This run uses the IHP SG13G2 PDK with a modified .lib file. The gates' delay, capacitance and power values were changed, so the results differ from those of the original IHP SG13G2. The other PDK files (.lef, .gds, wire RC) are unchanged.

===== src/rtl/uc_rr_scheduler_pkg.sv =====
// Shared types and sizing for the unit-clause scheduler slice.
package uc_pkg;

  localparam int unsigned NUM_ENGINE = 4;
  localparam int unsigned UC_LENGTH  = 1024;
  localparam int unsigned UCQ_SIZE   = 16;
  localparam int unsigned LIT_W      = $clog2(UC_LENGTH);
  localparam int unsigned PTR_W      = $clog2(UCQ_SIZE);
  localparam int unsigned CNT_W      = PTR_W + 1;
  localparam int unsigned ENG_W      = $clog2(NUM_ENGINE);

  // Signed literal: positive = var true, negative = var false, 0 = null
  typedef logic signed [LIT_W-1:0] lit_t;

  typedef enum logic [2:0] {
    IDLE,
    LOAD,
    RUN,
    CONFLICT,
    DONE
  } uc_state_t;

  // Opposite polarity of a literal
  function automatic lit_t lit_neg(input lit_t l);
    return lit_t'(-l);
  endfunction

endpackage


===== src/rtl/uc_rr_scheduler_if.sv =====
// Handshake bundle between the scheduler, clause memory and the BCP engines.
interface uc_rr_scheduler_if;
  import uc_pkg::*;

  logic                  start;
  logic                  mem2uca_valid;
  lit_t                  mem2uca;
  logic                  mem2uca_done;
  logic                  mem2uca_ready;
  lit_t                  eng2uca_min [NUM_ENGINE];
  logic [NUM_ENGINE-1:0] eng2uca_valid;
  logic [NUM_ENGINE-1:0] eng2uca_empty;
  logic [NUM_ENGINE-1:0] uca2eng_full;
  logic [NUM_ENGINE-1:0] uca2eng_pop;
  lit_t                  uca2eng;
  logic                  uca2eng_valid;
  logic                  conflict;
  logic                  done;
  logic [CNT_W-1:0]      ucq_count;

  // Scheduler side
  modport master (
    input  start, mem2uca_valid, mem2uca, mem2uca_done,
    input  eng2uca_min, eng2uca_valid, eng2uca_empty, uca2eng_full,
    output mem2uca_ready, uca2eng_pop, uca2eng, uca2eng_valid,
    output conflict, done, ucq_count
  );

  // Memory / engine side
  modport slave (
    output start, mem2uca_valid, mem2uca, mem2uca_done,
    output eng2uca_min, eng2uca_valid, eng2uca_empty, uca2eng_full,
    input  mem2uca_ready, uca2eng_pop, uca2eng, uca2eng_valid,
    input  conflict, done, ucq_count
  );

endinterface


===== src/rtl/uc_rr_scheduler_fifo_cam.sv =====
// Circular UC FIFO with a parallel equal / negated match on one search literal.
module uc_fifo_cam
  import uc_pkg::*;
(
  input  logic             clk,
  input  logic             rst,
  input  logic             i_push,
  input  lit_t             i_push_lit,
  input  logic             i_pop,
  input  lit_t             i_search,
  output lit_t             o_head,
  output logic [CNT_W-1:0] o_count,
  output logic             o_full,
  output logic             o_empty,
  output logic             o_eq_hit,
  output logic             o_neg_hit
);

  lit_t                r_mem [UCQ_SIZE];
  logic [PTR_W-1:0]    r_head;
  logic [PTR_W-1:0]    r_tail;
  logic [CNT_W-1:0]    r_count;
  logic                w_do_push;
  logic                w_do_pop;
  logic [UCQ_SIZE-1:0] w_valid;
  logic [UCQ_SIZE-1:0] w_eq;
  logic [UCQ_SIZE-1:0] w_neg;

  assign o_full    = (r_count == CNT_W'(UCQ_SIZE));
  assign o_empty   = (r_count == '0);
  assign w_do_pop  = i_pop && !o_empty;
  assign w_do_push = i_push && (!o_full || w_do_pop);
  assign o_head    = r_mem[r_head];
  assign o_count   = r_count;
  assign o_eq_hit  = |w_eq;
  assign o_neg_hit = |w_neg;

  // Occupied-slot mask from head/count, then compare every live entry
  always_comb begin
    w_valid = '0;
    w_eq    = '0;
    w_neg   = '0;
    for (int k = 0; k < int'(UCQ_SIZE); k++) begin
      w_valid[k] = ({1'b0, PTR_W'(PTR_W'(k) - r_head)} < r_count);
      w_eq[k]    = w_valid[k] && (r_mem[k] == i_search);
      w_neg[k]   = w_valid[k] && (r_mem[k] == lit_neg(i_search));
    end
  end

  // Pointer and occupancy update; push+pop leaves the count unchanged
  always_ff @(posedge clk) begin
    if (rst) begin
      r_head  <= '0;
      r_tail  <= '0;
      r_count <= '0;
    end else begin
      if (w_do_push) r_tail <= r_tail + PTR_W'(1);
      if (w_do_pop)  r_head <= r_head + PTR_W'(1);
      case ({w_do_push, w_do_pop})
        2'b10:   r_count <= r_count + CNT_W'(1);
        2'b01:   r_count <= r_count - CNT_W'(1);
        default: r_count <= r_count;
      endcase
    end
  end

  // Storage write
  always_ff @(posedge clk) begin
    if (w_do_push) r_mem[r_tail] <= i_push_lit;
  end

endmodule


===== src/rtl/uc_rr_scheduler.sv =====
// Unit-clause scheduler: memory load, round-robin engine pops, broadcast,
// conflict and quiescence detection.
module uc_rr_scheduler
  import uc_pkg::*;
(
  input  logic               clk,
  input  logic               rst,
  uc_rr_scheduler_if.master  bus
);

  uc_state_t             r_state;
  uc_state_t             w_state_nxt;
  logic [ENG_W-1:0]      r_rr_ptr;
  logic                  r_quiet_seen;
  lit_t                  r_uca2eng;
  logic                  r_uca2eng_valid;
  logic                  r_conflict;
  logic                  r_done;

  logic [NUM_ENGINE-1:0] w_req;
  logic [NUM_ENGINE-1:0] w_gnt;
  logic [ENG_W-1:0]      w_gnt_idx;
  logic                  w_gnt_any;
  logic                  w_room;
  logic                  w_mem_ready;
  lit_t                  w_search;
  logic                  w_consume;
  logic                  w_push;
  logic                  w_conflict_det;
  logic                  w_bcast_raw;
  logic                  w_bcast;
  logic                  w_quiet;

  lit_t                  w_head;
  logic [CNT_W-1:0]      w_count;
  logic                  w_full;
  logic                  w_empty;
  logic                  w_eq_hit;
  logic                  w_neg_hit;

  uc_fifo_cam u_fifo (
    .clk        (clk),
    .rst        (rst),
    .i_push     (w_push),
    .i_push_lit (w_search),
    .i_pop      (w_bcast),
    .i_search   (w_search),
    .o_head     (w_head),
    .o_count    (w_count),
    .o_full     (w_full),
    .o_empty    (w_empty),
    .o_eq_hit   (w_eq_hit),
    .o_neg_hit  (w_neg_hit)
  );

  assign w_req       = bus.eng2uca_valid & ~bus.eng2uca_empty;
  assign w_mem_ready = (r_state == LOAD) && !w_full;
  // Broadcast candidate ignores conflict so grant room has no loop through it
  assign w_bcast_raw = (r_state == RUN) && !w_empty && (bus.uca2eng_full == '0);
  assign w_bcast     = w_bcast_raw && !w_conflict_det;
  assign w_room      = (r_state == RUN) && (!w_full || w_bcast_raw);
  assign w_quiet     = (r_state == RUN) && w_empty && (&bus.eng2uca_empty) &&
                       !w_gnt_any && !w_bcast_raw;

  // Round-robin scan starting at the pointer, wrapping over all engines
  always_comb begin
    logic [ENG_W-1:0] idx;
    w_gnt     = '0;
    w_gnt_idx = '0;
    w_gnt_any = 1'b0;
    idx       = '0;
    for (int off = 0; off < int'(NUM_ENGINE); off++) begin
      idx = r_rr_ptr + ENG_W'(off);
      if (!w_gnt_any && w_room && w_req[idx]) begin
        w_gnt[idx] = 1'b1;
        w_gnt_idx  = idx;
        w_gnt_any  = 1'b1;
      end
    end
  end

  // Select the literal offered this cycle and classify it against the FIFO
  always_comb begin
    w_search  = '0;
    w_consume = 1'b0;
    if (r_state == LOAD) begin
      w_search  = bus.mem2uca;
      w_consume = bus.mem2uca_valid && w_mem_ready;
    end else begin
      w_search  = bus.eng2uca_min[w_gnt_idx];
      w_consume = w_gnt_any;
    end
    w_conflict_det = w_consume && (w_search != '0) && w_neg_hit;
    w_push         = w_consume && (w_search != '0) && !w_eq_hit && !w_neg_hit;
  end

  // Next-state logic
  always_comb begin
    w_state_nxt = r_state;
    case (r_state)
      IDLE: if (bus.start) w_state_nxt = LOAD;
      LOAD: begin
        if (w_conflict_det)        w_state_nxt = CONFLICT;
        else if (bus.mem2uca_done) w_state_nxt = RUN;
      end
      RUN: begin
        if (w_conflict_det)               w_state_nxt = CONFLICT;
        else if (w_quiet && r_quiet_seen) w_state_nxt = DONE;
      end
      default: w_state_nxt = r_state;
    endcase
  end

  // State register
  always_ff @(posedge clk) begin
    if (rst) r_state <= IDLE;
    else     r_state <= w_state_nxt;
  end

  // Pointer, broadcast register, quiescence history and sticky flags
  always_ff @(posedge clk) begin
    if (rst) begin
      r_rr_ptr        <= '0;
      r_quiet_seen    <= 1'b0;
      r_uca2eng       <= '0;
      r_uca2eng_valid <= 1'b0;
      r_conflict      <= 1'b0;
      r_done          <= 1'b0;
    end else begin
      if (w_gnt_any) r_rr_ptr <= w_gnt_idx + ENG_W'(1);
      r_quiet_seen    <= w_quiet;
      r_uca2eng_valid <= w_bcast;
      if (w_bcast) r_uca2eng <= w_head;
      r_conflict      <= (w_state_nxt == CONFLICT);
      r_done          <= (w_state_nxt == DONE);
    end
  end

  assign bus.mem2uca_ready = w_mem_ready;
  assign bus.uca2eng_pop   = w_gnt;
  assign bus.uca2eng       = r_uca2eng;
  assign bus.uca2eng_valid = r_uca2eng_valid;
  assign bus.conflict      = r_conflict;
  assign bus.done          = r_done;
  assign bus.ucq_count     = w_count;

endmodule


===== src/flat_wrapper.sv =====
// flat-port wrapper written by rule: the top's interface ports become plain ports
module uc_rr_scheduler_flat import uc_pkg::*;
  (clk, rst, bus_start, bus_mem2uca_valid, bus_mem2uca, bus_mem2uca_done, bus_eng2uca_min, bus_eng2uca_valid, bus_eng2uca_empty, bus_uca2eng_full, bus_mem2uca_ready, bus_uca2eng_pop, bus_uca2eng, bus_uca2eng_valid, bus_conflict, bus_done, bus_ucq_count);
  uc_rr_scheduler_if bus_i ();
  input  logic clk;
  input  logic rst;
  input wire logic [$bits(bus_i.start)-1:0] bus_start;
  input wire logic [$bits(bus_i.mem2uca_valid)-1:0] bus_mem2uca_valid;
  input wire logic [$bits(bus_i.mem2uca)-1:0] bus_mem2uca;
  input wire logic [$bits(bus_i.mem2uca_done)-1:0] bus_mem2uca_done;
  input wire logic [$bits(bus_i.eng2uca_min)-1:0] bus_eng2uca_min;
  input wire logic [$bits(bus_i.eng2uca_valid)-1:0] bus_eng2uca_valid;
  input wire logic [$bits(bus_i.eng2uca_empty)-1:0] bus_eng2uca_empty;
  input wire logic [$bits(bus_i.uca2eng_full)-1:0] bus_uca2eng_full;
  output wire logic [$bits(bus_i.mem2uca_ready)-1:0] bus_mem2uca_ready;
  output wire logic [$bits(bus_i.uca2eng_pop)-1:0] bus_uca2eng_pop;
  output wire logic [$bits(bus_i.uca2eng)-1:0] bus_uca2eng;
  output wire logic [$bits(bus_i.uca2eng_valid)-1:0] bus_uca2eng_valid;
  output wire logic [$bits(bus_i.conflict)-1:0] bus_conflict;
  output wire logic [$bits(bus_i.done)-1:0] bus_done;
  output wire logic [$bits(bus_i.ucq_count)-1:0] bus_ucq_count;
  assign bus_i.start = bus_start;
  assign bus_i.mem2uca_valid = bus_mem2uca_valid;
  assign bus_i.mem2uca = bus_mem2uca;
  assign bus_i.mem2uca_done = bus_mem2uca_done;
  assign bus_i.eng2uca_min = {>>{bus_eng2uca_min}};
  assign bus_i.eng2uca_valid = bus_eng2uca_valid;
  assign bus_i.eng2uca_empty = bus_eng2uca_empty;
  assign bus_i.uca2eng_full = bus_uca2eng_full;
  assign bus_mem2uca_ready = bus_i.mem2uca_ready;
  assign bus_uca2eng_pop = bus_i.uca2eng_pop;
  assign bus_uca2eng = bus_i.uca2eng;
  assign bus_uca2eng_valid = bus_i.uca2eng_valid;
  assign bus_conflict = bus_i.conflict;
  assign bus_done = bus_i.done;
  assign bus_ucq_count = bus_i.ucq_count;
  uc_rr_scheduler u_core (.clk(clk), .rst(rst), .bus(bus_i));
endmodule

===== config.mk =====
export PLATFORM = ihp-sg13g2
export DESIGN_NAME = uc_rr_scheduler_flat
export DESIGN_NICKNAME = d
export VERILOG_FILES = /design/src/rtl/uc_rr_scheduler_pkg.sv /design/src/rtl/uc_rr_scheduler_if.sv /design/src/rtl/uc_rr_scheduler_fifo_cam.sv /design/src/rtl/uc_rr_scheduler.sv /design/src/flat_wrapper.sv
export SDC_FILE = /design/constraint.sdc
export NUM_CORES = 1
export LEC_CHECK = 0
export BUFFER_PORTS_ARGS = -buffer_cell sg13g2_buf_1
export CAP_MARGIN = 20
export CORE_UTILIZATION = 41
export DETAILED_ROUTE_END_ITERATION = 7
export HOLD_SLACK_MARGIN = 0.1
export LIB_FILES = /design/modified/sg13g2_stdcell_typ_1p20V_25C.lib
export MAX_ROUTING_LAYER = Metal4
export PLACE_DENSITY = 0.58
export SLEW_MARGIN = 20
export SYNTH_ARGS = -nofsm -noshare
export SYNTH_HDL_FRONTEND = slang
export SYNTH_SLANG_ARGS = --single-unit

===== constraint.sdc =====
create_clock -name clk -period 9.41 [get_ports clk]
set_input_delay 0.941 -clock clk [delete_from_list [all_inputs] [get_ports clk]]
set_output_delay 0.941 -clock clk [all_outputs]
set_load 0.01 [all_outputs]

===== ihp-sg13g2_excerpts/config.mk =====
# Some lines of ihp-sg13g2/config.mk
# The design's config.mk overrides what is set with ?=.
export DONT_USE_CELLS += \
sg13g2_lgcp_1 \
sg13g2_sighold \
sg13g2_slgcp_1 \
sg13g2_dfrbp_2
export IO_PLACER_V ?= Metal2
export IO_PLACER_H ?= Metal3
export MIN_ROUTING_LAYER    ?= Metal2
export MAX_ROUTING_LAYER    ?= Metal5

===== ihp-sg13g2_excerpts/tech.lef =====
# Some lines of ihp-sg13g2/lef/sg13g2_tech.lef
LAYER Metal1
  TYPE ROUTING ;
  DIRECTION HORIZONTAL ;
  PITCH 0.42 ;
  WIDTH 0.16 ;
END Metal1
LAYER Metal2
  TYPE ROUTING ;
  DIRECTION VERTICAL ;
  PITCH 0.48 ;
  WIDTH 0.20 ;
END Metal2
LAYER Metal3
  TYPE ROUTING ;
  DIRECTION HORIZONTAL ;
  PITCH 0.42 ;
  WIDTH 0.20 ;
END Metal3
LAYER Metal4
  TYPE ROUTING ;
  DIRECTION VERTICAL ;
  PITCH 0.48 ;
  WIDTH 0.20 ;
END Metal4
LAYER Metal5
  TYPE ROUTING ;
  DIRECTION HORIZONTAL ;
  PITCH 0.42 ;
  WIDTH 0.20 ;
END Metal5
# Some lines of ihp-sg13g2/lef/sg13g2_stdcell.lef
SITE CoreSite
  CLASS CORE ;
  SIZE 0.48 BY 3.78 ;
END CoreSite

===== ihp-sg13g2_excerpts/setRC.tcl =====
# Some lines of ihp-sg13g2/setRC.tcl
# Resistance in kohm and capacitance in pF, per um of wire. Final timing uses extracted values instead.
set_layer_rc -layer Metal2 -resistance 2.53519E-03 -capacitance 1.69121E-04
set_layer_rc -layer Metal3 -resistance 1.54329E-03 -capacitance 1.82832E-04
set_layer_rc -layer Metal4 -resistance 6.31424E-04 -capacitance 1.66454E-04
set_layer_rc -layer Metal5 -resistance 6.84051E-04 -capacitance 8.57431E-05
set_wire_rc -signal -resistance 2.07259E-03 -capacitance 1.73072E-04
set_wire_rc -clock -resistance 2.48603E-03 -capacitance 1.44812E-04

===== ihp-sg13g2_excerpts/modified/cells.lib =====
/* Modified .lib (not the original IHP SG13G2 values) */
/* An excerpt, not the whole library; the values are the modified ones that the flow read. Cells:
   for some kinds of gate, the type with the most total area after synthesis of run 1. Some cells of
   the worst setup path after layout of run 1 are included. Delay tables are given for some arcs of
   that path, cut to the rows and columns near its slews and loads. Of an arc's conditions, only
   those that set its delay on the path are kept. The other tables are samples, cut to their first
   index points. Everything else is left out. */
/* /design/modified/sg13g2_stdcell_typ_1p20V_25C.lib (modified) */
library (sg13g2_stdcell_typ_1p20V_25C) {
  delay_model : table_lookup;
  capacitive_load_unit (1,pf);
  leakage_power_unit : "1pW";
  time_unit : "1ns";
  voltage_unit : "1V";
  nom_voltage : 1.2;
  power_lut_template (POWER_7x7ds1) {
    variable_1 : input_transition_time;
    variable_2 : total_output_net_capacitance;
  }
  lu_table_template (TIMING_DELAY_7x7ds1) {
    variable_1 : input_net_transition;
    variable_2 : total_output_net_capacitance;
  }
  power_lut_template (passive_POWER_7x1ds1) {
    variable_1 : input_transition_time;
  }
  cell (sg13g2_a21oi_1) {
    area : 9.072;
    cell_leakage_power : 96.1607;
    pin (Y) {
      direction : "output";
      function : "!((A1*A2)+B1)";
      max_capacitance : 0.3;
    }
    pin (A1) {
      direction : "input";
      capacitance : 0.00210974;
      rise_capacitance : 0.00209014;
      fall_capacitance : 0.00212934;
    }
    pin (A2) {
      direction : "input";
      capacitance : 0.00213464;
      rise_capacitance : 0.00216707;
      fall_capacitance : 0.00210221;
    }
    pin (B1) {
      direction : "input";
      capacitance : 0.0020148;
      rise_capacitance : 0.00206416;
      fall_capacitance : 0.00196545;
    }
  }
  cell (sg13g2_a221oi_1) {
    area : 14.5152;
    pin (Y) {
      direction : "output";
      function : "!((A1*A2)+(B1*B2)+C1)";
      max_capacitance : 0.3;
      timing () {
        related_pin : "B1";
        timing_sense : negative_unate;
        timing_type : combinational;
        when : "(A1 * !A2 * B2 * !C1)";
        cell_rise (TIMING_DELAY_7x7ds1) {
          index_1 ("0.0186, 0.0966");
          index_2 ("0.001, 0.0234, 0.039");
          values ( \
            "0.176556, 0.548029, 0.802506", \
            "0.225894, 0.603008, 0.858589" \
          );
        }
      }
    }
    pin (A1) {
      direction : "input";
      capacitance : 0.00207658;
      rise_capacitance : 0.00205887;
      fall_capacitance : 0.00209429;
    }
    pin (A2) {
      direction : "input";
      capacitance : 0.00210173;
      rise_capacitance : 0.00213553;
      fall_capacitance : 0.00206793;
    }
    pin (B1) {
      direction : "input";
      capacitance : 0.00204717;
      rise_capacitance : 0.00204135;
      fall_capacitance : 0.00205299;
    }
    pin (B2) {
      direction : "input";
      capacitance : 0.00211441;
      rise_capacitance : 0.00215967;
      fall_capacitance : 0.00206916;
    }
    pin (C1) {
      direction : "input";
      capacitance : 0.00199913;
      rise_capacitance : 0.00205336;
      fall_capacitance : 0.0019449;
    }
  }
  cell (sg13g2_and2_1) {
    area : 9.072;
    cell_leakage_power : 72.9333;
    pin (X) {
      direction : "output";
      function : "(A*B)";
      max_capacitance : 0.3;
      timing () {
        related_pin : "A";
        timing_sense : positive_unate;
        timing_type : combinational;
        cell_rise (TIMING_DELAY_7x7ds1) {
          index_1 ("0.0186, 0.0966, 0.174");
          index_2 ("0.001, 0.0234");
          values ( \
            "0.0828719, 0.168853", \
            "0.123109, 0.210306", \
            "0.149514, 0.237744" \
          );
        }
      }
    }
    pin (A) {
      direction : "input";
      capacitance : 0.00236458;
      rise_capacitance : 0.00236626;
      fall_capacitance : 0.00236289;
    }
    pin (B) {
      direction : "input";
      capacitance : 0.00235859;
      rise_capacitance : 0.00240823;
      fall_capacitance : 0.00230895;
    }
  }
  cell (sg13g2_buf_1) {
    area : 7.2576;
    cell_leakage_power : 98.1821;
    pin (X) {
      direction : "output";
      function : "A";
      max_capacitance : 0.3;
      timing () {
        related_pin : "A";
        timing_sense : positive_unate;
        timing_type : combinational;
        cell_rise (TIMING_DELAY_7x7ds1) {
          index_1 ("1.263, 2.5074");
          index_2 ("0.001, 0.0234");
          values ( \
            "0.251732, 0.352993", \
            "0.331033, 0.455467" \
          );
        }
      }
    }
    pin (A) {
      direction : "input";
      capacitance : 0.00185598;
      rise_capacitance : 0.00188004;
      fall_capacitance : 0.00183192;
    }
  }
  cell (sg13g2_dfrbpq_1) {
    area : 48.9888;
    cell_leakage_power : 357.361;
    pin (Q) {
      direction : "output";
      function : "IQ";
      max_capacitance : 0.3;
      timing () {
        related_pin : "CLK";
        timing_sense : non_unate;
        timing_type : rising_edge;
        cell_rise (TIMING_DELAY_7x7ds1) {
          index_1 ("0.0186, 0.0966");
          index_2 ("0.001, 0.0234, 0.039");
          values ( \
            "0.175069, 0.248143, 0.296657", \
            "0.217149, 0.290866, 0.33951" \
          );
        }
      }
    }
    pin (CLK) {
      direction : "input";
      capacitance : 0.0025758;
      rise_capacitance : 0.0027615;
      fall_capacitance : 0.00235916;
      internal_power () {
        rise_power (passive_POWER_7x1ds1) {
          index_1 ("0.0186, 0.0966, 0.174");
          values ( \
            "0.00740136, 0.00714254, 0.00716022" \
          );
        }
      }
    }
    pin (D) {
      direction : "input";
      capacitance : 0.00132025;
      rise_capacitance : 0.00131086;
      fall_capacitance : 0.00132964;
    }
    pin (RESET_B) {
      direction : "input";
      capacitance : 0.00473059;
      rise_capacitance : 0.00473983;
      fall_capacitance : 0.00472289;
    }
    ff (IQ,IQN) {
      clear : "RESET_B'";
      clocked_on : "CLK";
      next_state : "D";
    }
  }
  cell (sg13g2_inv_1) {
    area : 5.4432;
    cell_leakage_power : 45.9923;
    pin (Y) {
      direction : "output";
      function : "!(A)";
      max_capacitance : 0.3;
      timing () {
        related_pin : "A";
        timing_sense : negative_unate;
        timing_type : combinational;
        cell_rise (TIMING_DELAY_7x7ds1) {
          index_1 ("0.0186, 0.0966");
          index_2 ("0.001, 0.0234, 0.039");
          values ( \
            "0.0351656, 0.145174, 0.219114", \
            "0.0681151, 0.217818, 0.294705" \
          );
        }
      }
    }
    pin (A) {
      direction : "input";
      capacitance : 0.00298215;
      rise_capacitance : 0.00303597;
      fall_capacitance : 0.00292834;
    }
  }
  cell (sg13g2_mux2_1) {
    area : 18.144;
    pin (X) {
      direction : "output";
      function : "(!S*A0)+(S*A1)";
      max_capacitance : 0.3;
      timing () {
        related_pin : "S";
        timing_sense : negative_unate;
        timing_type : combinational;
        when : "(A0 * !A1)";
        cell_fall (TIMING_DELAY_7x7ds1) {
          index_1 ("0.0966, 0.174, 0.3294, 0.6408, 1.263, 2.5074");
          index_2 ("0.001, 0.0234");
          values ( \
            "0.297546, 0.411735", \
            "0.33435, 0.448335", \
            "0.387143, 0.50129", \
            "0.464361, 0.57855", \
            "0.571312, 0.686743", \
            "0.714378, 0.832675" \
          );
        }
      }
    }
    pin (A0) {
      direction : "input";
      capacitance : 0.00258591;
      rise_capacitance : 0.0026254;
      fall_capacitance : 0.00254641;
    }
    pin (A1) {
      direction : "input";
      capacitance : 0.00268269;
      rise_capacitance : 0.00272202;
      fall_capacitance : 0.00264336;
    }
    pin (S) {
      direction : "input";
      capacitance : 0.00469679;
      rise_capacitance : 0.00473983;
      fall_capacitance : 0.00465375;
    }
  }
  cell (sg13g2_mux4_1) {
    area : 38.1024;
    cell_leakage_power : 464.975;
    pin (X) {
      direction : "output";
      function : "(A0*(!S0*!S1))+(A1*(S0*!S1))+(A2*(!S0*S1))+(A3*(S0*S1))";
      max_capacitance : 0.3;
      internal_power () {
        related_pin : "S1";
        rise_power (POWER_7x7ds1) {
          index_1 ("0.0186, 0.0966, 0.174");
          index_2 ("0.001, 0.0234, 0.039");
          values ( \
            "0.00542862, 0.00564704, 0.0056804", \
            "0.00564281, 0.00590736, 0.00592473", \
            "0.00584133, 0.00604142, 0.00609398" \
          );
        }
      }
    }
    pin (A0) {
      direction : "input";
      capacitance : 0.00258763;
      rise_capacitance : 0.00262807;
      fall_capacitance : 0.0025472;
    }
    pin (A1) {
      direction : "input";
      capacitance : 0.00256656;
      rise_capacitance : 0.00260451;
      fall_capacitance : 0.00252861;
    }
    pin (A2) {
      direction : "input";
      capacitance : 0.00258638;
      rise_capacitance : 0.0026252;
      fall_capacitance : 0.00254755;
    }
    pin (A3) {
      direction : "input";
      capacitance : 0.00264381;
      rise_capacitance : 0.00268155;
      fall_capacitance : 0.00260606;
    }
    pin (S0) {
      direction : "input";
      capacitance : 0.00767137;
      rise_capacitance : 0.00914251;
      fall_capacitance : 0.00620022;
    }
    pin (S1) {
      direction : "input";
      capacitance : 0.00466679;
      rise_capacitance : 0.00471817;
      fall_capacitance : 0.0046154;
    }
  }
  cell (sg13g2_nand2_1) {
    area : 7.2576;
    cell_leakage_power : 91.8075;
    pin (Y) {
      direction : "output";
      function : "!(A*B)";
      max_capacitance : 0.3;
    }
    pin (A) {
      direction : "input";
      capacitance : 0.00259734;
      rise_capacitance : 0.00263488;
      fall_capacitance : 0.0025598;
    }
    pin (B) {
      direction : "input";
      capacitance : 0.00268031;
      rise_capacitance : 0.00278643;
      fall_capacitance : 0.00257418;
    }
  }
  cell (sg13g2_nand3b_1) {
    area : 12.7008;
    pin (Y) {
      direction : "output";
      function : "!(!A_N*B*C)";
      max_capacitance : 0.3;
      timing () {
        related_pin : "C";
        timing_sense : negative_unate;
        timing_type : combinational;
        cell_fall (TIMING_DELAY_7x7ds1) {
          index_1 ("0.3294, 0.6408");
          index_2 ("0.001, 0.0234, 0.039, 0.0648");
          values ( \
            "0.13903, 0.330641, 0.442002, 0.61751", \
            "0.173213, 0.413423, 0.538272, 0.727318" \
          );
        }
      }
    }
    pin (A_N) {
      direction : "input";
      capacitance : 0.0020003;
      rise_capacitance : 0.00202727;
      fall_capacitance : 0.00197333;
    }
    pin (B) {
      direction : "input";
      capacitance : 0.00267578;
      rise_capacitance : 0.00277091;
      fall_capacitance : 0.00258064;
    }
    pin (C) {
      direction : "input";
      capacitance : 0.00269086;
      rise_capacitance : 0.00280004;
      fall_capacitance : 0.00258168;
    }
  }
  cell (sg13g2_nor2_1) {
    area : 7.2576;
    cell_leakage_power : 43.9495;
    pin (Y) {
      direction : "output";
      function : "!(A+B)";
      max_capacitance : 0.3;
      timing () {
        related_pin : "A";
        timing_sense : negative_unate;
        timing_type : combinational;
        cell_fall (TIMING_DELAY_7x7ds1) {
          index_1 ("0.6408, 1.263, 2.5074");
          index_2 ("0.001, 0.0234");
          values ( \
            "0.187978, 0.479462", \
            "0.245233, 0.660282", \
            "0.315883, 0.894016" \
          );
        }
      }
    }
    pin (A) {
      direction : "input";
      capacitance : 0.00301027;
      rise_capacitance : 0.00298206;
      fall_capacitance : 0.00303849;
    }
    pin (B) {
      direction : "input";
      capacitance : 0.00288987;
      rise_capacitance : 0.00296284;
      fall_capacitance : 0.00281689;
    }
  }
  cell (sg13g2_o21ai_1) {
    area : 9.072;
    cell_leakage_power : 126.64;
    pin (Y) {
      direction : "output";
      function : "!((A1+A2)*B1)";
      max_capacitance : 0.3;
      timing () {
        related_pin : "B1";
        timing_sense : negative_unate;
        timing_type : combinational;
        when : "(!A1 * A2)";
        cell_fall (TIMING_DELAY_7x7ds1) {
          index_1 ("0.0966, 0.174");
          index_2 ("0.001, 0.0234, 0.039");
          values ( \
            "0.0533714, 0.171501, 0.239341", \
            "0.0648508, 0.206604, 0.279047" \
          );
        }
      }
    }
    pin (A1) {
      direction : "input";
      capacitance : 0.00249495;
      rise_capacitance : 0.00256349;
      fall_capacitance : 0.0024264;
    }
    pin (A2) {
      direction : "input";
      capacitance : 0.00247204;
      rise_capacitance : 0.00261038;
      fall_capacitance : 0.00233371;
    }
    pin (B1) {
      direction : "input";
      capacitance : 0.00237513;
      rise_capacitance : 0.00244172;
      fall_capacitance : 0.00230853;
    }
  }
  cell (sg13g2_or4_1) {
    area : 14.5152;
    cell_leakage_power : 139.002;
    pin (X) {
      direction : "output";
      function : "(A+B+C+D)";
      max_capacitance : 0.3;
      timing () {
        related_pin : "C";
        timing_sense : positive_unate;
        timing_type : combinational;
        cell_fall (TIMING_DELAY_7x7ds1) {
          index_1 ("0.3294, 0.6408, 1.263");
          index_2 ("0.001, 0.0234, 0.039, 0.0648");
          values ( \
            "0.425232, 0.581947, 0.654775, 0.763283", \
            "0.511213, 0.67763, 0.752526, 0.862492", \
            "0.628913, 0.816902, 0.895752, 1.00822" \
          );
        }
      }
    }
    pin (A) {
      direction : "input";
      capacitance : 0.00274312;
      rise_capacitance : 0.00275708;
      fall_capacitance : 0.00272916;
    }
    pin (B) {
      direction : "input";
      capacitance : 0.00264698;
      rise_capacitance : 0.00268419;
      fall_capacitance : 0.00260978;
    }
    pin (C) {
      direction : "input";
      capacitance : 0.00261225;
      rise_capacitance : 0.00266629;
      fall_capacitance : 0.00255823;
    }
    pin (D) {
      direction : "input";
      capacitance : 0.00252523;
      rise_capacitance : 0.00263576;
      fall_capacitance : 0.00241469;
    }
  }
  cell (sg13g2_tiehi) {
    area : 7.2576;
    cell_leakage_power : 43.5496;
    pin (L_HI) {
      direction : "output";
      function : "1";
    }
  }
  cell (sg13g2_xnor2_1) {
    area : 14.5152;
    cell_leakage_power : 120.756;
    pin (Y) {
      direction : "output";
      function : "!(A^B)";
      max_capacitance : 0.3;
      timing () {
        related_pin : "A";
        timing_sense : non_unate;
        timing_type : combinational;
        cell_rise (TIMING_DELAY_7x7ds1) {
          index_1 ("0.0186, 0.0966, 0.174");
          index_2 ("0.001, 0.0234, 0.039");
          values ( \
            "0.0941053, 0.322498, 0.47808", \
            "0.141752, 0.378149, 0.534361", \
            "0.171352, 0.426215, 0.583776" \
          );
        }
      }
      internal_power () {
        related_pin : "B";
        rise_power (POWER_7x7ds1) {
          index_1 ("0.0186, 0.0966, 0.174");
          index_2 ("0.001, 0.0234, 0.039");
          values ( \
            "0.00731829, 0.00728787, 0.00712184", \
            "0.00700807, 0.00715311, 0.00711787", \
            "0.00701321, 0.00716594, 0.00711534" \
          );
        }
      }
    }
    pin (A) {
      direction : "input";
      capacitance : 0.00460987;
      rise_capacitance : 0.00463708;
      fall_capacitance : 0.00458265;
    }
    pin (B) {
      direction : "input";
      capacitance : 0.00417241;
      rise_capacitance : 0.00418988;
      fall_capacitance : 0.00415495;
    }
  }
}

The following results are with the modified .lib, not the original.
# Word-level counts from Yosys, hierarchy flattened
# Memories as Yosys holds them, arrays and structs flattened. A register that Yosys moved wholly into a read port is not among the register bits.
# Cells that the tools add are included.
# op_classes
add_sub_neg	25
mul	0
div	0
n_lt_le_gt_ge	25
eq_ne	39
shifts	0
muxes	42
n_bitwise	6
n_reduce_logical	80
# op_table
operator	n
$eq A10 B10 Y1	32
$lt A4 B5 Y1	16
$logic_and A1 B1 Y1	60
$reduce_or A16 Y1	2
$sub A4 B4 Y4 const A	8
$mux W10	3
$bmux W10 S2	1
$mux W4	4
$sub A3 B4 Y4 const A	4
$mux W1	15
$mux W3	5
$lt A2 B3 Y1 const B	4
$or A4 B4 Y4	3
$logic_not A1 Y1	10
$neg A10 Y10	1
$pmux W5 S2	1
$reduce_bool A10 Y1	1
$pmux W3 S3	1
$add A4 B1 Y4 const B	2
$bmux W1 S2	4
$demux W1 S2	4
$ge A2 B1 Y1 const B	4
$mux W2	4
$sub A1 B4 Y4 const A	2
21 further kinds	26
# totals
ff_bits	22
latch_bits	0
ram_bits	160
mem_bits_ro	0
input_bits	67
out_inout_bits	23
wordCells	227
memories	1
# memory_table
name	depth	width	rd	rd_clocked_by_memory_dff	write_ports	line	rtl
u_core.u_fifo.r_mem	16	10	17	1	1	uc_rr_scheduler_fifo_cam.sv:19	lit_t r_mem [UCQ_SIZE];

# Depth between registers and ports, before layout
# Gate-level depths: netlist of run 1.
# depth
word_depth	37
ltp_mapped	30
mapped_depth_nobuf	18

# Hierarchy
# A second synthesis of run 1 with hierarchy kept.
# unflattened
cells_unflattened	1669
hier_area_um2	27824.5
# by_module_without_submodules
mod	instances	cells_per_inst	area_per_inst_um2
uc_fifo_cam	1	1467	24607.7
uc_rr_scheduler	1	202	3216.8

# Worst setup path after synthesis of run 1
# Ideal clock, no wire load.
# synth_timing
path_kind	input port to flip-flop
startpoint	input port bus_eng2uca_valid[3]
endpoint	memory u_core.u_fifo.r_mem[3][8] (netlist name)
arrival_time_ns	5.478
required_time_ns	9.263
slack_ns	3.786
path_stages	26
path_buffers	10
cell_sequence	buf_2 nor2b_1 buf_4 o21ai_1 a221oi_1 buf_2 mux2_1 a221oi_1 buf_2 o21ai_1 buf_1 or4_1 buf_4 o21ai_1 buf_1 nor2b_1 nor2_1 and3_1 or4_1 nor3_2 nand4_1 buf_2 nor3_1 buf_4 buf_8 mux2_1
# synth_between
elab_chain_len	34
# synth_lines
item	line	rtl
start, declared	flat_wrapper.sv:12	input wire logic [$bits(bus_i.eng2uca_valid)-1:0] bus_eng2uca_valid;
$and A4 B4 Y4 (*)	uc_rr_scheduler.sv:56	assign w_req = bus.eng2uca_valid & ~bus.eng2uca_empty;
$bmux W1 S2	uc_rr_scheduler.sv:74	if (!w_gnt_any && w_room && w_req[idx]) begin
$mux W1 (implied by the code)	uc_rr_scheduler.sv:74	
$logic_and A1 B1 Y1	uc_rr_scheduler.sv:74	
$mux W1	uc_rr_scheduler.sv:74	
$logic_not A1 Y1	uc_rr_scheduler.sv:74	
$logic_and A1 B1 Y1 (2 in a row)	uc_rr_scheduler.sv:74	
$mux W1	uc_rr_scheduler.sv:74	
[... 17 more ...]	n/a	
$logic_and A1 B1 Y1	uc_rr_scheduler.sv:93	w_conflict_det = w_consume && (w_search != '0) && w_neg_hit;
$logic_not A1 Y1	uc_rr_scheduler.sv:60	assign w_bcast = w_bcast_raw && !w_conflict_det;
$logic_and A1 B1 Y1	uc_rr_scheduler.sv:60	
$logic_and A1 B1 Y1	uc_rr_scheduler_fifo_cam.sv:31	assign w_do_pop = i_pop && !o_empty;
$logic_or A1 B1 Y1	uc_rr_scheduler_fifo_cam.sv:32	assign w_do_push = i_push && (!o_full || w_do_pop);
$logic_and A1 B1 Y1	uc_rr_scheduler_fifo_cam.sv:32	
$mux W1	uc_rr_scheduler_fifo_cam.sv:69	if (w_do_push) r_mem[r_tail] <= i_push_lit;
$mux W1 (implied by the code)	uc_rr_scheduler_fifo_cam.sv:69	
end, declared	uc_rr_scheduler_fifo_cam.sv:19	
# Mark *: on every way between the ends. The rest lies on a longest branch, timed or not. The select of a mux whose other input is x is not followed.

# Worst setup path in the final report of run 1
# layout_timing
startpoint	input port bus_eng2uca_valid[2]
endpoint	memory u_core.u_fifo.r_mem[4][1] (netlist name)
# The elaborated chain is that of the path after synthesis.

# The excerpt's cells in the synthesized netlist of run 1
# synth_cells_by_type
cell	n	total_area_um2
dfrbpq_1	192	9405.8
xnor2_1	181	2627.3
mux4_1	50	1905.1
buf_1	230	1669.2
mux2_1	85	1542.2
a21oi_1	165	1496.9
nor2_1	181	1313.6
o21ai_1	139	1261.0
nand2_1	147	1066.9
a221oi_1	35	508.0
inv_1	53	288.5
and2_1	28	254.0
or4_1	15	217.7
nand3b_1	16	203.2
tiehi	1	7.3
types not in the excerpt (22)	494	5648.9
total	2012	29415.7

# Slew, load and delay along the final worst setup path of run 1
# Extracted parasitics: loads include the wires, and delays are computed at the effective capacitance, not at the whole load.
# layout_launch
path_kind	input port to flip-flop
port_arrival_ns	0.9410
# layout_arcs
cell	pins	edge_in_out	input_wire_delay_ns	input_slew_ns	fanout	load_cap_pF	arc_delay_ns	t_out_ns
buf_1	A -> X	fall -> fall	0.0000	0.0001	2	0.0061	0.0642	1.0053
nor2b_1	B_N -> Y	fall -> fall	0.0000	0.0309	4	0.0160	0.1657	1.1710
mux2_1	A0 -> X	fall -> fall	0.0003	0.1043	1	0.0036	0.2422	1.4135
a221oi_1	B1 -> Y	fall -> rise	0.0000	0.0661	5	0.0373	0.8077	2.2213
mux2_1	S -> X	rise -> fall	0.0012	0.9496	1	0.0051	0.5385	2.7610
a221oi_1	B1 -> Y	fall -> rise	0.0000	0.0904	5	0.0288	0.6865	3.4475
o21ai_1	A1 -> Y	rise -> fall	0.0007	0.7592	7	0.0436	0.4872	3.9355
or4_1	C -> X	fall -> fall	0.0017	0.3690	7	0.0354	0.6499	4.5870
nor2_1	A -> Y	fall -> rise	0.0004	0.2461	8	0.0604	0.7785	5.3660
nor2_1	A -> Y	rise -> fall	0.0016	0.9312	1	0.0037	0.2568	5.6244
nor3_1	C -> Y	fall -> rise	0.0000	0.2225	1	0.0042	0.2256	5.8500
or4_1	B -> X	rise -> rise	0.0000	0.2019	1	0.0117	0.3052	6.1553
o21ai_1	B1 -> Y	rise -> fall	0.0002	0.1062	1	0.0067	0.0856	6.2412
nor4_2	A -> Y	fall -> rise	0.0001	0.0689	6	0.0302	0.4995	6.7407
nand3b_1	C -> Y	rise -> fall	0.0005	0.4991	6	0.0302	0.4277	7.1689
nor3_1	C -> Y	fall -> rise	0.0001	0.3401	8	0.0697	1.3038	8.4728
buf_1	A -> X	rise -> rise	0.0016	1.4564	5	0.0228	0.3656	8.8400
mux2_1	S -> X	rise -> fall	0.0002	0.1358	1	0.0026	0.3245	9.1647
# layout_capture
arrival_time_ns	9.1647
required_time_ns	9.6848
slack_ns	0.5201

The following results are with the modified .lib, not the original.
==> flow_summary.toml, run 1 <==
[placement]
place_inst = 2165
portBuffers = 89
hpwl_mm = 69.8
place_congestion = 0.803

[flow_run]
maxCapViolations = 0

[worst_hold_path]
min_path_type = "reg2reg"
worstHoldStart = "u_core.bus.uca2eng[4]"
holdPathEnd = "u_core.bus.uca2eng[4]"
hold_depth = 2

[timing]
rsz0062_at_grt = "no"
fmax_ghz = 0.112
setup_tns_ns = 0
period_needed_ns = 8.89
worst_pin_slew_ns = 1.46
relSlewSlack_pct = 41.9
drv_fanout = 1
fin_worst_skew_ns = 0.0132
setup_viol = 0
hold_violations = 0
slew_viol_final = 0
finalCritPeriodShare_pct = 94.5

[run_status]
violations = "fanout limit"
outcome = "finished, violations left"

[final_layout]
layout-drive-gt1-share_pct = 3.48
syn2layout_area_growth_pct = 7.24
fin_nets = 2283
antenna_cells = 0
n_fill_cell = 4333
layout.cells.non_filler = 2214

[global_routing]
grt_pass1_wl_mm = 123
grt_antenna_before_repair = 0
grt_max_degree = 17
grt.total_usage_pct = 16.5
grt_pass1_vias = 15100
gr-total-overflow = 0

[yosys]
yosys.area.top_type = "dfrbpq_1"
synth_most_common_cell = "buf_1"
avgSynthCellArea_sq_um = 14.6
synth_commonest_cells = "230 x buf_1, 192 x dfrbpq_1, 181 x nor2_1, 181 x xnor2_1, 165 x a21oi_1"
synth_cells = 2012
synth.area.top_cells = "dfrbpq_1 32%, xnor2_1 8.9%, mux4_1 6.5%"
synth_seq_cells = 192
yosysTopAreaCellShare_pct = 32.0
synth_area_sq_um = 29400
yosys_warnings = 1
ys_dominant_reg_cell = "dfrbpq_1"
seq_area_frac_synth_pct = 32.0
ys_types = 37

[setup_path]
critPathLaunchType = "input pin"
critPathCaptureType = "register"
worst_path_max_delay_cell = "nor3_1"
rr_worst_depth = 17
path_max_fanout = 8
crit_start = "bus_eng2uca_valid[2]"
regToRegEndpoint = "u_core.u_fifo.r_mem[4][1]"
path_cells = "buf_1 > nor2b_1 > mux2_1 > a221oi_1 > mux2_1 > a221oi_1 > o21ai_1 > or4_1 > nor2_1 > nor2_1 > nor3_1 > or4_1 > o21ai_1 > nor4_2 > nand3b_1 > nor3_1 > buf_1 > mux2_1"
crit_top_cell = "mux2_1"
r2r_start = "u_core.r_rr_ptr[1]"
crit_type = "in2reg"
critPathMaxStageDelay_ns = 1.30
cp.required_ns = 9.68
cp.arrival_ns = 9.16
r2r_slack_ns = 0.73

[pwr]
combPwrFrac_pct = 25.5
p_per_area_nw_per_um2 = 61.0
power.switching_uw = 631
vdd_ir_drop_max_uv = 2520
swShare_pct = 32.8
p_clk_share_pct = 30.5
p_seq_share_pct = 44.0
p_int_uw = 1290
p_leak_uw = 1.96

[routing]
antenna_left = 0
drcViolationCount = 0
dr_wl_metal3_mm = 40.4
drt-total-wl_mm = 85.6
dr.pass1.iters = 5
via_per_inst = 7.19
wire_per_inst_um = 38.7
metal2Wirelength_mm = 37.9
drt_iter0_drc = 1777
dr_wl_metal4_mm = 7.36
vias = 15900

[clock_tree]
cts_buffer_depth = 3
cts_sinks = 192
clock_tree.root_cell = "buf_8"
cts-resized-gates = 0
cts_tree = "done"
cts_setup_buffers = 0
h-tree-depth = 5
worstSkewPairLatency_ns = 0.42
numCtsBuffers = 49
path_clk_slew_ns = 0.04
cts_hold_buf = 0

[die]
die_w_um = 303
core_area_sq_um = 70700
dieArea_sq_um = 91700
rows = 70
die_h_um = 303
initial_core_util_pct = 41.6
tap_cells = 0
num_io_pins = 90
-- cell type report --
class	count	area (sq um)	area share, %
Sequential cell	192	9410	29.8
Timing Repair Buffer	269	1960	6.20
Clock buffer	49	1500	4.77
Multi-Input combinational cell	1455	17000	53.8
Inverter	57	318	1.01
Tie cell	192	1390	4.42
-- critical path: cells and delay by family --
kind | cells | cell delay (ns)
AOI/OAI and AO/OA | 4 | 2.08
buffers and inverters | 2 | 0.43
muxes | 3 | 1.10
and+or+nand+nor | 9 | 4.63
-- power by group through the flow --
stage	Sequential (uW)	Clock [uW]	Combinational, uW
global placement	851	0	465
detailed placement	852	0	468
global route	852	630	525
finish	847	587	490
floorplan	799	0	340
CTS	844	596	470
-- cells by family (layout without fill, tap and decap cells) --
family	after synthesis	after routing	synth area share [%]
flops	192	192	32.0
compound gates	403	403	13.7
xor+xnor	209	209	10.3
simple gates	708	708	22.0
other cells	1	192	0.0247
mux	135	135	11.7
buf+inv	364	375	10.3
-- worst max path at each step --
stage / endpoint / slack (ns) / cells after the start
CTS: u_core.u_fifo.r_mem[6][6] / 0.99 / 20
finish: u_core.u_fifo.r_mem[4][1] / 0.52 / 18
floorplan: u_core.u_fifo.r_mem[3][8] / 3.79 / 26
detailed placement: u_core.u_fifo.r_mem[4][1] / 0.53 / 19
global placement: u_core.u_fifo.r_mem[4][1] / 0.56 / 19
global route: u_core.u_fifo.r_mem[6][0] / 0.11 / 20
-- registers in the layout, indices dropped and copies added (netlist names), 2 cells and up --
signal,flops
u_core.r_state,3
u_core.u_fifo.r_mem,160
u_core.u_fifo.r_head,4
u_core.bus.uca2eng,10
u_core.r_rr_ptr,2
u_core.u_fifo.r_tail,4
u_core.u_fifo.o_count,5
-- stage by stage --
step / worst slack [ns] / hold WS [ns] / util [%] / instance area (sq um) / power [uW]
global route: 0.113 / 0.398 / 44.6 / 31500 / 2010
detailed placement: 0.533 / 0.367 / 42.5 / 30000 / 1320
CTS: 0.989 / 0.377 / 44.6 / 31500 / 1910
finish: 0.520 / 0.375 / 44.6 / 31500 / 1920
floorplan: 3.79 / 0.380 / - / 30800 / 1140
global placement: 0.561 / 0.357 / 42.5 / 30000 / 1320
-- routing by layer --
| metal | up-vias | GRT usage [%] | part of all wire (%) |
|---|---|---|---|
| Metal5 | - | - | 0 |
| Metal3 | 939 | 20.1 | 47 |
| Metal4 | 0 | 0.868 | 8.6 |
| Metal2 | 7623 | 27.7 | 44 |
| Metal1 | 7362 | - | - |
-- cell usage in the layout (no fill, tap or decap), drive strengths merged, types with 17 or more instances in the layout --
master / instances
a22oi: 30
a221oi: 35
nand3: 50
dfrbpq: 192
a21oi: 169
nor2: 184
xor2: 28
nor3: 57
buf: 318
tiehi: 192
and2: 28
o21ai: 139
nand2b: 26
mux2: 85
or2: 17
nand2: 149
inv: 57
nor2b: 17
nand4: 57
mux4: 50
a21o: 30
xnor2: 181
nor4: 57
(Power assumes the default switching activity.)
==> inputs of run 2 (changes only) <==
--- a/config.mk
+++ b/config.mk
@@ -7,5 +7,5 @@
 export LEC_CHECK = 0
 export BUFFER_PORTS_ARGS = -buffer_cell sg13g2_buf_1
-export CAP_MARGIN = 20
+export CAP_MARGIN = 30
 export CORE_UTILIZATION = 41
 export DETAILED_ROUTE_END_ITERATION = 7
==> constraint.sdc (replaced) <==
create_clock -name clk -period 9.41 [get_ports clk]
set_input_delay 0.4705 -clock clk [delete_from_list [all_inputs] [get_ports clk]]
set_output_delay 0.4705 -clock clk [all_outputs]
set_load 0.01 [all_outputs]
The following results are with the modified .lib, not the original.
==> run 2 against run 1 <==
Against the previous run:
- the run still ends with fanout limit unresolved
- hold slack worse by 0.0058 ns
- power is 0.10% higher
- combinational power is 0.8% lower
- maximum frequency is 5.3% higher
- final area hardly changed
- clock power is 2% higher
- sequential share of layout area hardly changed
- sequential power is 0.6% lower
- worst setup slack better by 0.44 ns
- core utilization hardly changed
- wire length is 0.53% higher
- cell count hardly changed
- critical endpoint is now u_core.u_fifo.r_mem[13][1]
==> flow_summary.toml, run 2 (same netlist as run 1, synthesis figures left out) <==
[placement]
portBuffers = 89
place_congestion = 0.778
hpwl_mm = 69.5

[setup_path]
cp.required_ns = 9.67
regToRegEndpoint = "u_core.u_fifo.r_mem[13][1]"
crit_type = "reg2reg"
r2r_start = "u_core.r_rr_ptr[1]"
r2r_slack_ns = 0.96
cp.arrival_ns = 8.71
path_max_fanout = 8
rr_worst_depth = 21
crit_start = "u_core.r_rr_ptr[1]"
critPathLaunchType = "register"
critPathCaptureType = "register"

[routing]
dr_wl_metal4_mm = 8.23
drcViolationCount = 0
highest_layer = "Metal4"
wire_per_inst_um = 38.9
drt-total-wl_mm = 86.1
antenna_left = 0
vias = 15900
dr_wl_metal3_mm = 40.1
dr.pass1.iters = 5
metal2Wirelength_mm = 37.8
via_per_inst = 7.20
drt_iter0_drc = 1421

[clock_tree]
numCtsBuffers = 49
path_clk_slew_ns = 0.03
cts_sinks = 192
worstSkewPairLatency_ns = 0.41
cts-resized-gates = 0
cts_setup_buffers = 0
cts_buffer_depth = 3
cts_hold_buf = 0
h-tree-depth = 5
cts_tree = "done"
clock_tree.root_cell = "buf_8"

[worst_hold_path]
hold_depth = 2
min_path_type = "reg2reg"
holdPathEnd = "u_core.bus.uca2eng[4]"
worstHoldStart = "u_core.bus.uca2eng[4]"

[timing]
fmax_ghz = 0.118
rsz0062_at_grt = "no"
slew_viol_final = 0
worst_pin_slew_ns = 1.05
drv_fanout = 1
hold_violations = 0
setup_viol = 0
fin_worst_skew_ns = 0.0149
relSlewSlack_pct = 58.0
setup_tns_ns = 0
period_needed_ns = 8.45
finalCritPeriodShare_pct = 89.8

[die]
rows = 70
core_area_sq_um = 70700
initial_core_util_pct = 41.6
num_io_pins = 90
tap_cells = 0
dieArea_sq_um = 91700
die_h_um = 303
die_w_um = 303

[global_routing]
grt_max_degree = 17
grt_pass1_wl_mm = 124
grt_antenna_before_repair = 0
gr-total-overflow = 0
grt.total_usage_pct = 16.6
grt_pass1_vias = 15300

[final_layout]
final_util_pct = 44.6
layout-drive-gt1-share_pct = 3.53
syn2layout_area_growth_pct = 7.20
regMostFlops = "u_core.u_fifo.r_mem"
final_cell_mix = "264 x buf_1, 192 x dfrbpq_1, 192 x tiehi"
largest_reg_flops = 160
antenna_cells = 0
mostFrequentLayoutCell = "buf_1"
fin_nets = 2281

[run_status]
outcome = "finished, violations left"
violations = "fanout limit"

[flow_run]
maxCapViolations = 0

[pwr]
p_per_area_nw_per_um2 = 61.1
p_leak_uw = 1.96
vdd_ir_drop_max_uv = 1010
## run 2: changes by cell type in the layout (fill, tap and decap cells not counted), sizes merged
| cell | previous run | this run |
|---|---|---|
| buf | 318 | 316 |
## run 2: worst max path at each step
stage | cells after the start | slack (ns) | end
after floorplan | 26 | 4.26 | u_core.u_fifo.r_mem[3][8]
after global placement | 22 | 1.46 | u_core.u_fifo.r_mem[7][1]
after detailed placement | 22 | 1.15 | u_core.u_fifo.r_mem[7][1]
after CTS | 22 | 1.34 | u_core.u_fifo.r_mem[8][5]
after global routing | 22 | 0.62 | u_core.u_fifo.r_mem[6][2]
final | 21 | 0.96 | u_core.u_fifo.r_mem[13][1]
## run 2: area by class of cell
class                   count  area (sq um)
inverters                  57           318
repair buffers            267          1940
clock buffers              49          1500
tie cells                 192          1390
multi-input cells        1455         17000
flip-flops and latches    192          9410
fillers                  4329         39200
## run 2: per-layer routing
layer / vias up / track usage [%]
Metal4: 0 / 1.04
Metal1: 7334 / -
Metal5: - / -
Metal3: 999 / 19.8
Metal2: 7595 / 27.9
## run 2: report_power, final
part / internal (uW) / switching (uW)
Combinational: 165 / 321
Sequential: 782 / 60.0
Clock: 343 / 253
Total: 1290 / 634
## run 2: worst max-delay path, cell delays in order, from the launching register on
cell      delay (ns)
dfrbpq_1        0.27
inv_2           0.17
mux2_1          0.35
a221oi_1        0.75
buf_1           0.33
mux2_1          0.34
a221oi_1        0.61
nor2_2          0.36
buf_1           0.24
or4_1           0.38
buf_1           0.26
nor2_1          0.87
nor2_1          0.26
nor3_1          0.23
or4_1           0.32
o21ai_1         0.10
nor4_2          0.46
nand3_1         0.45
nor3_1          0.81
buf_2           0.31
buf_2           0.13
mux2_1          0.28
## run 2: stage by stage
| stage | worst slack, ns | cells | cell area, sq um | hold WS [ns] | total power, uW |
|---|---|---|---|---|---|
| 4_1_cts | 1.34 | 2212 | 31500 | 0.374 | 1910 |
| 5_1_grt | 0.623 | 2212 | 31500 | 0.401 | 2010 |
| 2_1_floorplan | 4.26 | 2203 | 30800 | 0.380 | 1140 |
| 3_5_place_dp | 1.15 | 2163 | 30000 | 0.360 | 1310 |
| 6_report | 0.964 | 2212 | 31500 | 0.369 | 1930 |
| 3_3_place_gp | 1.46 | 2163 | 30000 | 0.358 | 1310 |
==> inputs of run 3 (changes only) <==
ABC_AREA = 1   (was not set)
The following results are with the modified .lib, not the original.
==> run 3 against run 2 <==
Against the previous run:
- clock power down 0.7%
- clock skew down 0.0059 ns
- via count up 8.7%
- critical path type unchanged
- power up 7.2%
- largest cell class unchanged
- critical endpoint is now u_core.u_fifo.r_mem[14][1]
- the run still ends with fanout limit unresolved
==> flow_summary.toml, run 3 <==
[timing]
relSlewSlack_pct = 70.6
fin_worst_skew_ns = 0.00910
hold_violations = 0
fin_ws_ns = 1.93
setup_tns_ns = 0
fmax_ghz = 0.134
setup_viol = 0
hold_slack_ns = 0.323
slew_viol_final = 0
worst_pin_slew_ns = 0.737
period_needed_ns = 7.48
rsz0062_at_grt = "no"
finalCritPeriodShare_pct = 79.5
drv_fanout = 1

[pwr]
vdd_ir_drop_max_uv = 13200
swShare_pct = 36.7
p_per_area_nw_per_um2 = 63.8
p_seq_share_pct = 38.6
p_leak_uw = 1.93
p_clk_share_pct = 28.8
combPwrFrac_pct = 32.6
p_int_uw = 1310
power_uw = 2060
power.switching_uw = 757

[final_layout]
layout.cells.non_filler = 2855
largest_reg_flops = 160
fin_nets = 2924
mostFrequentLayoutCell = "nand2_1"
final_cell_mix = "746 x nand2_1, 365 x o21ai_1, 279 x buf_1"
antenna_cells = 0
syn2layout_area_growth_pct = 9.19
regMostFlops = "u_core.u_fifo.r_mem"
layout-drive-gt1-share_pct = 4.03

[placement]
place_inst = 2806
post-place-ws_ns = 2.08
place_congestion = 0.709
hpwl_mm = 70.3
portBuffers = 89

[yosys]
yosys_warnings = 1
ys_dominant_reg_cell = "dfrbpq_1"
synth_cells = 2547
yosys.area.top_type = "dfrbpq_1"
ys_types = 32
synth_area_sq_um = 29600
synth.area.top_cells = "dfrbpq_1 32%, nand2_1 18%, o21ai_1 11%"
synth_commonest_cells = "746 x nand2_1, 365 x o21ai_1, 277 x inv_1"
synth_most_common_cell = "nand2_1"
seq_area_frac_synth_pct = 31.8
synth_seq_cells = 192
yosysTopAreaCellShare_pct = 31.8
avgSynthCellArea_sq_um = 11.6

[clock_tree]
cts_sinks = 192
cts_hold_buf = 0
worstSkewPairLatency_ns = 0.41
cts_buffer_depth = 3
cts_tree = "done"
clock_tree.root_cell = "buf_8"
h-tree-depth = 5
cts_setup_buffers = 0
path_clk_slew_ns = 0.03
numCtsBuffers = 49
cts-resized-gates = 0

[setup_path]
path_depth = 39
crit_type = "reg2reg"
rr_worst_depth = 39
critPathLaunchType = "register"
r2r_start = "u_core.r_rr_ptr[0]"
regToRegEndpoint = "u_core.u_fifo.r_mem[14][1]"
r2r_slack_ns = 1.93
worst-path-buf-inv = 12
critPathCaptureType = "register"
critical_path.top_delay_family = "simple AND/OR/NAND/NOR gates"
path_max_fanout = 8
cp.required_ns = 9.67
worst_path_max_delay_cell = "nand4_1"
cp.arrival_ns = 7.75
critPathMaxStageDelay_ns = 0.61

[global_routing]
grt.total_usage_pct = 16.5
grt_max_degree = 17
grt_pass1_wl_mm = 124
grt_antenna_before_repair = 0
gr-total-overflow = 0
grt_pass1_vias = 16300

[routing]
antenna_left = 0
vias = 17300
dr.pass1.iters = 5
via_per_inst = 6.06
drt-total-wl_mm = 85.7
wire_per_inst_um = 30.0
drt_iter0_drc = 1438
drcViolationCount = 0

[run_status]
violations = "fanout limit"
outcome = "finished, violations left"

[die]
die_w_um = 304
tap_cells = 0
core_area_sq_um = 71000
rows = 70
die_h_um = 304
initial_core_util_pct = 41.7
num_io_pins = 90
dieArea_sq_um = 92300

[worst_hold_path]
holdPathEnd = "u_core.u_fifo.r_mem[15][4]"
worstHoldStart = "u_core.u_fifo.r_mem[15][4]"
min_path_type = "reg2reg"
hold_depth = 2

[flow_run]
maxCapViolations = 0
run 3: changes by cell type after synthesis, moves of 30 or more:
cell,change
nand3_1,+137
nand2_1,+599
a221oi_1,-34
mux2_1,-76
nor4_1,-42
mux4_1,-50
xnor2_1,-80
a21oi_1,-121
nand2b_1,+110
o21ai_1,+226
buf_1,-142
nor2_1,-107
a22oi_1,-30
inv_1,+224
run 3: worst max path at each step:
stage / from / end / slack, ns
2_1_floorplan: bus_uca2eng_full[2] / u_core.u_fifo.r_mem[3][6] / 5.33
3_3_place_gp: bus_uca2eng_full[2] / u_core.u_fifo.r_mem[14][1] / 2.20
3_5_place_dp: bus_uca2eng_full[0] / u_core.u_fifo.r_mem[14][0] / 2.08
4_1_cts: u_core.r_rr_ptr[0] / u_core.u_fifo.r_mem[14][0] / 2.11
5_1_grt: u_core.r_rr_ptr[0] / u_core.u_fifo.r_mem[14][7] / 1.31
6_report: u_core.r_rr_ptr[0] / u_core.u_fifo.r_mem[14][1] / 1.93
run 3: final cells by class:
type | count | area (sq um)
inverters | 304 | 1790
fillers | 4620 | 38700
clock buffers | 49 | 1500
multi-input cells | 1839 | 16200
tie cells | 192 | 1390
flip-flops and latches | 192 | 9410
repair buffers | 279 | 2020
run 3: logic make-up after synthesis:
family / synth area share (%)
AOI/OAI and AO/OA: 12.8
xor gates and xnor gates: 6.03
buffers and inverters: 13.4
DFF: 31.8
muxes: 0.551
other: 0.0245
and+or+nand+nor: 35.4
run 3: worst register-to-register path: cells and delay by family (launching register included):
family | cells | stage delay [ns]
flip-flops | 1 | 0.30
buffers and inverters | 12 | 2.08
AND/OR/NAND/NOR | 26 | 4.91
AO/OA/AOI/OAI | 1 | 0.04
run 3: per-layer routing:
metal	wire (um)	global-route usage (%)
Metal5	0	-
Metal4	6960	0.843
Metal3	39200	19.5
Metal2	39500	28.5
run 3: power groups by stage:
stage | logic (uW) | registers [uW] | clock network [uW]
3_5_place_dp | 656 | 802 | 0
3_3_place_gp | 652 | 802 | 0
4_1_cts | 660 | 796 | 598
2_1_floorplan | 442 | 787 | 0
5_1_grt | 743 | 801 | 635
6_report | 673 | 796 | 594
run 3: metrics by stage:
stage,cell area (sq um),util [%]
floorplan,31000,-
global placement,30800,43.4
detailed placement,30800,43.4
CTS,32300,45.5
global route,32300,45.5
finish,32300,45.5
